### config.mk
export PLATFORM = asap7
export DESIGN_NAME = hmac_apb_dma_master
export DESIGN_NICKNAME = d
export VERILOG_FILES = /design/src/rtl/hmac_apb_dma_pkg.sv /design/src/rtl/hmac_apb_dma_master.sv
export SDC_FILE = /design/constraint.sdc
export NUM_CORES = 1
export LEC_CHECK = 0
export ABC_AREA = 1
export BUFFER_PORTS_ARGS = -buffer_cell BUFx2_ASAP7_75t_R
export CORE_ASPECT_RATIO = 0.9
export CORE_MARGIN = 1
export CORE_UTILIZATION = 56
export CORNER = TC
export DETAILED_ROUTE_END_ITERATION = 8
export GPL_TIMING_DRIVEN = 0
export PLACE_DENSITY = 0.88
export SYNTH_ARGS = -nofsm -noshare
export SYNTH_HDL_FRONTEND = slang
export SYNTH_SLANG_ARGS = --single-unit
### constraint.sdc
# times in ps, capacitances in fF
create_clock -name pclk -period 553 [get_ports pclk]
set_input_delay 27.65 -clock pclk [delete_from_list [all_inputs] [get_ports pclk]]
set_output_delay 27.65 -clock pclk [all_outputs]
set_load 0.5 [all_outputs]
### src/rtl/hmac_apb_dma_pkg.sv
// Shared definitions for the lw_sha APB DMA master.
// Latency: n/a (types and constants only).
// Backpressure: n/a.
// Contents: state_t encoding with its state constants, and the helper that
// derives the default per-word address increment from the data width.
package hmac_apb_dma_pkg;

    typedef logic [2:0] state_t;

    localparam state_t ST_IDLE     = 3'd0;
    localparam state_t ST_WAIT_REQ = 3'd1;
    localparam state_t ST_SETUP    = 3'd2;
    localparam state_t ST_ACCESS   = 3'd3;
    localparam state_t ST_HOLD     = 3'd4;
    localparam state_t ST_DONE     = 3'd5;

    // One word is DATA_W bits, so consecutive words sit DATA_W/8 bytes apart.
    function automatic int stride_default(input int data_w);
        return data_w / 8;
    endfunction

endpackage

### src/rtl/hmac_apb_dma_master.sv
// APB initiator that streams message words into, and digest words out of, the lw_sha slave.
// Latency: min 3 cycles per word (WAIT_REQ, SETUP, ACCESS) plus pready wait states; reads add a HOLD cycle.
// Backpressure: paced by dma_wr_req_i/dma_rd_req_i and wvalid_i; a read word is held on rvalid_o until rready_i.
// Ports: command (cmd_*, abort_i), write stream (wdata_i/wvalid_i/wready_o),
//        read stream (rdata_o/rvalid_o/rready_i), slave pacing (dma_*_req_i),
//        APB master (paddr..pslverr), status (busy_o, done_o, err_o, xfer_cnt_o).
module hmac_apb_dma_master
    import hmac_apb_dma_pkg::*;
#(
    parameter int ADDR_W = 12,
    parameter int DATA_W = 32,
    parameter int CNT_W  = 16,
    parameter int STRIDE = stride_default(DATA_W)
) (
    input  logic              pclk,
    input  logic              presetn,
    input  logic              cmd_valid_i,
    output logic              cmd_ready_o,
    input  logic              cmd_write_i,
    input  logic [ADDR_W-1:0] cmd_addr_i,
    input  logic [CNT_W-1:0]  cmd_len_i,
    input  logic              cmd_incr_i,
    input  logic              abort_i,
    input  logic [DATA_W-1:0] wdata_i,
    input  logic              wvalid_i,
    output logic              wready_o,
    output logic [DATA_W-1:0] rdata_o,
    output logic              rvalid_o,
    input  logic              rready_i,
    input  logic              dma_wr_req_i,
    input  logic              dma_rd_req_i,
    output logic [ADDR_W-1:0] paddr,
    output logic              psel,
    output logic              penable,
    output logic              pwrite,
    output logic [DATA_W-1:0] pwdata,
    input  logic [DATA_W-1:0] prdata,
    input  logic              pready,
    input  logic              pslverr,
    output logic              busy_o,
    output logic              done_o,
    output logic              err_o,
    output logic [CNT_W-1:0]  xfer_cnt_o
);

    state_t            state_q, state_d;
    logic              write_q, write_d;
    logic              incr_q, incr_d;
    logic              err_q, err_d;
    logic              abort_q, abort_d;
    logic [ADDR_W-1:0] addr_q, addr_d;
    logic [CNT_W-1:0]  len_q, len_d;
    logic [CNT_W-1:0]  cnt_q, cnt_d;
    logic [DATA_W-1:0] pwdata_q, pwdata_d;
    logic [DATA_W-1:0] rdata_q, rdata_d;
    logic              ready_q;
    logic              done_q;
    logic              errp_q;
    logic              wready;

    logic [ADDR_W-1:0] addr_next;
    logic [CNT_W-1:0]  cnt_inc;
    logic              last_word;

    assign addr_next = addr_q + (incr_q ? ADDR_W'(STRIDE) : '0);
    assign cnt_inc   = cnt_q + CNT_W'(1);
    assign last_word = (cnt_inc == len_q);

    always_comb begin
        state_d  = state_q;
        write_d  = write_q;
        incr_d   = incr_q;
        err_d    = err_q;
        abort_d  = abort_q;
        addr_d   = addr_q;
        len_d    = len_q;
        cnt_d    = cnt_q;
        pwdata_d = pwdata_q;
        rdata_d  = rdata_q;
        wready   = 1'b0;
        case (state_q)
            ST_IDLE: begin
                if (cmd_valid_i && ready_q) begin
                    write_d = cmd_write_i;
                    addr_d  = cmd_addr_i;
                    len_d   = cmd_len_i;
                    incr_d  = cmd_incr_i;
                    cnt_d   = '0;
                    err_d   = 1'b0;
                    abort_d = 1'b0;
                    state_d = (cmd_len_i == '0) ? ST_DONE : ST_WAIT_REQ;
                end
            end
            ST_WAIT_REQ: begin
                if (abort_i) begin
                    state_d = ST_DONE;
                end else if (write_q) begin
                    if (dma_wr_req_i && wvalid_i) begin
                        wready   = 1'b1;
                        pwdata_d = wdata_i;
                        state_d  = ST_SETUP;
                    end
                end else if (dma_rd_req_i) begin
                    state_d = ST_SETUP;
                end
            end
            ST_SETUP: begin
                // An abort here cannot cut the bus cycle short; remember it.
                abort_d = abort_q | abort_i;
                state_d = ST_ACCESS;
            end
            ST_ACCESS: begin
                abort_d = abort_q | abort_i;
                if (pready) begin
                    if (pslverr) begin
                        err_d   = 1'b1;
                        state_d = ST_DONE;
                    end else if (!write_q) begin
                        rdata_d = prdata;
                        // An aborted read finishes on the bus but is never delivered.
                        state_d = abort_d ? ST_DONE : ST_HOLD;
                    end else begin
                        cnt_d   = cnt_inc;
                        addr_d  = addr_next;
                        state_d = (last_word || abort_d) ? ST_DONE : ST_WAIT_REQ;
                    end
                end
            end
            ST_HOLD: begin
                if (abort_i) begin
                    state_d = ST_DONE;
                end else if (rready_i) begin
                    cnt_d   = cnt_inc;
                    addr_d  = addr_next;
                    state_d = last_word ? ST_DONE : ST_WAIT_REQ;
                end
            end
            ST_DONE:  state_d = ST_IDLE;
            default:  state_d = ST_IDLE;
        endcase
    end

    always_ff @(posedge pclk or negedge presetn) begin
        if (!presetn) begin
            state_q  <= ST_IDLE;
            write_q  <= 1'b0;
            incr_q   <= 1'b0;
            err_q    <= 1'b0;
            abort_q  <= 1'b0;
            addr_q   <= '0;
            len_q    <= '0;
            cnt_q    <= '0;
            pwdata_q <= '0;
            rdata_q  <= '0;
            ready_q  <= 1'b0;
            done_q   <= 1'b0;
            errp_q   <= 1'b0;
        end else begin
            state_q  <= state_d;
            write_q  <= write_d;
            incr_q   <= incr_d;
            err_q    <= err_d;
            abort_q  <= abort_d;
            addr_q   <= addr_d;
            len_q    <= len_d;
            cnt_q    <= cnt_d;
            pwdata_q <= pwdata_d;
            rdata_q  <= rdata_d;
            // Registered so cmd_ready_o is low while reset is applied.
            ready_q  <= (state_d == ST_IDLE);
            done_q   <= (state_q == ST_DONE);
            errp_q   <= (state_q == ST_DONE) && err_q;
        end
    end

    assign cmd_ready_o = ready_q;
    assign wready_o    = wready;
    assign rdata_o     = rdata_q;
    assign rvalid_o    = (state_q == ST_HOLD);
    assign paddr       = addr_q;
    assign psel        = (state_q == ST_SETUP) || (state_q == ST_ACCESS);
    assign penable     = (state_q == ST_ACCESS);
    assign pwrite      = write_q;
    assign pwdata      = pwdata_q;
    assign busy_o      = (state_q != ST_IDLE);
    assign done_o      = done_q;
    assign err_o       = errp_q;
    assign xfer_cnt_o  = cnt_q;

endmodule

==> metrics <==
fraction of layout cells with a size suffix above 1 a little over two fifths; status complete, no violations; fin. max-slew vios 0; dpl hpwl roughly 1.7 mm; RSZ-0062 raised after global routing no; CP Capture Type output pin; top_reg_cell synth DFFASRHQNx1; logic gate share of total power between 40 and 50%; async set-reset flop share out of synthesis 100%; internal power approximately 0.9 mW; WL final a little over 3 mm; vias in the first global route 8524; antenna-violating nets left 0; Setup violations, final 0; setup repair bufs after CTS 0; Mapped Cells 690; largest cells by area after synthesis DFFASRHQNx1 49%, NOR2x1 11%, AO21x1 10%, INVx1 6.7%, NAND2x1 3.3%; Pleak about 100 nW; Net count, final around 1400; multi-input logic area 38.9 um^2; post-DR vias/cell around 6.7; Hold Crit Start cmd_addr_i[2]; global router's overall resource usage roughly 16%; clock network fraction of total power a little under a fifth; Inst Count DP about 1100; initial DRC count around 260; post-synth top area cell DFFASRHQNx1; Clock transition at path regs about 15 ps; Num CTS Buffers 17; global-route wire length before repair roughly 4.4 mm; Port Buf Inserts 203; htree depth 4; Power Density approximately 11000 nW/um^2; element type at the critical path start flip-flop; WP data arrival between 300 and 400 ps; worst-skew pair later-pin latency around 84 ps; endpoints failing hold 0; Seq/Total Area, Yosys around half; GRT overflow 0; CTS Buffer Depth 2; DRC 0; Max Cap Viol 0; crit share post-route 72.8%; Critical Path RT about 530 ps; Period minus WS final 403 ps; fmax 2.48 GHz; Slew @ Worst Pin about 120 ps; Routed WL per cell 2.22 um; non-filler cells in the finished layout approximately 1400; slew margin rel. 61.6%; average size of a mapped cell 0.134 um^2; Die X about 16 um; fillcell total a little over 500; I/O Pins between 200 and 250; Final Skew ~5.2 ps; diode count 0; routability cong. roughly 0.58; switching power roughly 0.55 mW; Setup Total Neg Slack 0 ps; IR drop worst, VDD about 3.8 mV; Sw Share roughly 37%; Ys Warns 1; WS Path Type flip-flop to output pin; unique cell type count in the Yosys netlist 31; Pre-antenna DRT Iters 4; initial core utilization between 50% and 60%; Synth top area share 48.5%; Storage cell area roughly 45 um^2; pin count of the biggest net entering global routing 34; Tot Pwr approximately 1.5 mW; Min-Delay Path Class primary input to flip-flop; RR Startpoint xfer_cnt_o[1]; Vias slightly above 9000; Critical Path Start state_q[0]; post-synthesis register bit count between 100 and 150; clk sinks between 100 and 150; Area growth syn-to-layout 51.4%; CTS tree done; die area between 200 and 250 um^2; Max FO, Critical Path 10; Rows 44; Sequential Power Share roughly 34%; die height 14.2 um; core area approximately 160 um^2; top-count cell post-synth INVx1; Mapped Area a little over 90 um^2; Root Buffer BUFx4; top cells by count, synth 142 x INVx1, 120 x NOR2x1, 118 x DFFASRHQNx1
[per-stage QoR]
stage | util [%] | setup WS (ps) | instance area (um^2) | hold WS (ps)
2_1_floorplan | - | 215 | 97.3 | 6.49
3_3_place_gp | 71.8 | 187 | 115 | 52.2
3_5_place_dp | 72.4 | 186 | 116 | 40.2
4_1_cts | 86.0 | 162 | 137 | -20.5
5_1_grt | 87.4 | 140 | 140 | 0.0482
6_report | 87.4 | 150 | 140 | 2.93
[power groups by stage]
stage	Clock [mW]	Sequential, mW	Combinational [mW]
floorplan	0	0.479	0.392
global placement	0	0.487	0.547
detailed placement	0	0.489	0.556
CTS	0.276	0.484	0.654
global route	0.289	0.499	0.719
finish	0.281	0.495	0.697
[state kept, by name, indices dropped and copies added (netlist names)]
signal / count
err_o: 1
done_o: 1
incr_q: 1
abort_q: 1
len_q: 16
state_q: 3
paddr: 12
xfer_cnt_o: 16
pwdata: 32
cmd_ready_o: 1
err_q: 1
pwrite: 1
rdata_o: 32
[placed cells by master, fill, tap and decap left out, types with 2 or more instances in the layout]
cell type / Yosys / routed
INVx3: 0 / 2
BUFx2: 26 / 487
INVx2: 2 / 2
OR3x1: 3 / 3
AO32x1: 12 / 12
OR5x1: 2 / 2
AO21x1: 105 / 105
DFFASRHQNx1: 118 / 118
NAND2x1: 35 / 35
OR4x1: 3 / 3
AOI21x1: 18 / 18
INVx5: 0 / 4
OAI21x1: 11 / 11
NOR2x1: 120 / 120
BUFx10: 0 / 18
AO22x1: 9 / 9
INVx6: 0 / 2
AND3x1: 29 / 29
AOI22x1: 3 / 3
AND2x2: 12 / 12
NAND2x2: 3 / 3
NOR3x1: 5 / 5
TIEHIx1: 1 / 118
XNOR2x2: 2 / 2
NAND3x1: 5 / 5
OA21x2: 3 / 3
BUFx3: 2 / 3
XOR2x1: 3 / 3
INVx4: 0 / 4
INVx1: 142 / 142
NOR2x2: 3 / 3
BUFx16f: 0 / 3
OR2x2: 2 / 2
XOR2x2: 8 / 8
[what timing repair did]
action	in CTS	in global routing
hold endpoints to repair	131	24
hold buffers	227	32
resized for setup	0	0
[cells by family (layout without fill, tap and decap cells)]
logic type	count (synthesis)	in the layout	synth area share, %
AO/OA/AOI/OAI	162	162	17.4
XOR/XNOR	13	13	2.31
buffers and inverters	173	670	9.27
flip-flops	118	118	48.5
other	1	118	0.0474
AND/OR/NAND/NOR	223	223	22.5
[final cells by class]
| cell class | instances | share of cell area, % |
|---|---|---|
| plain buffers | 29 | 1.59 |
| well taps | 88 | 1.84 |
| repair buffers | 465 | 24.8 |
| flip-flops and latches | 118 | 32.0 |
| clock inverters | 12 | 0.814 |
| multi-input cells | 398 | 27.8 |
| tie cells | 118 | 3.70 |
| inverters | 144 | 4.53 |
| clock buffers | 20 | 2.83 |
[layer usage]
| metal | wire length, um | GRT usage, % |
|---|---|---|
| M2 | 815 | 31.4 |
| M3 | 1660 | 35.6 |
| M4 | 422 | 4.64 |
| M5 | 191 | 7.12 |
| M6 | 0 | 0 |
| M7 | 0 | 0 |
[final timing paths]
kind / cells past startpoint / endpoint / slack [ps]
max: 6 / wready_o / 150
min: 5 / paddr[2] / 3
max reg2reg: 12 / cmd_ready_o / 172
min reg2reg: 1 / paddr[7] / 58
max in group asynchronous: 7 / pwdata[12] / 451
min in group asynchronous: 5 / rdata_o[4] / 4
[critical path: stages (launching register included)]
cell and delay [ps]:
DFFASRHQNx1 76, INVx1 33, AND3x1 44, AND3x1 32
BUFx2 37, BUFx2 41, BUFx2 26
(Power assumes the default switching activity.)
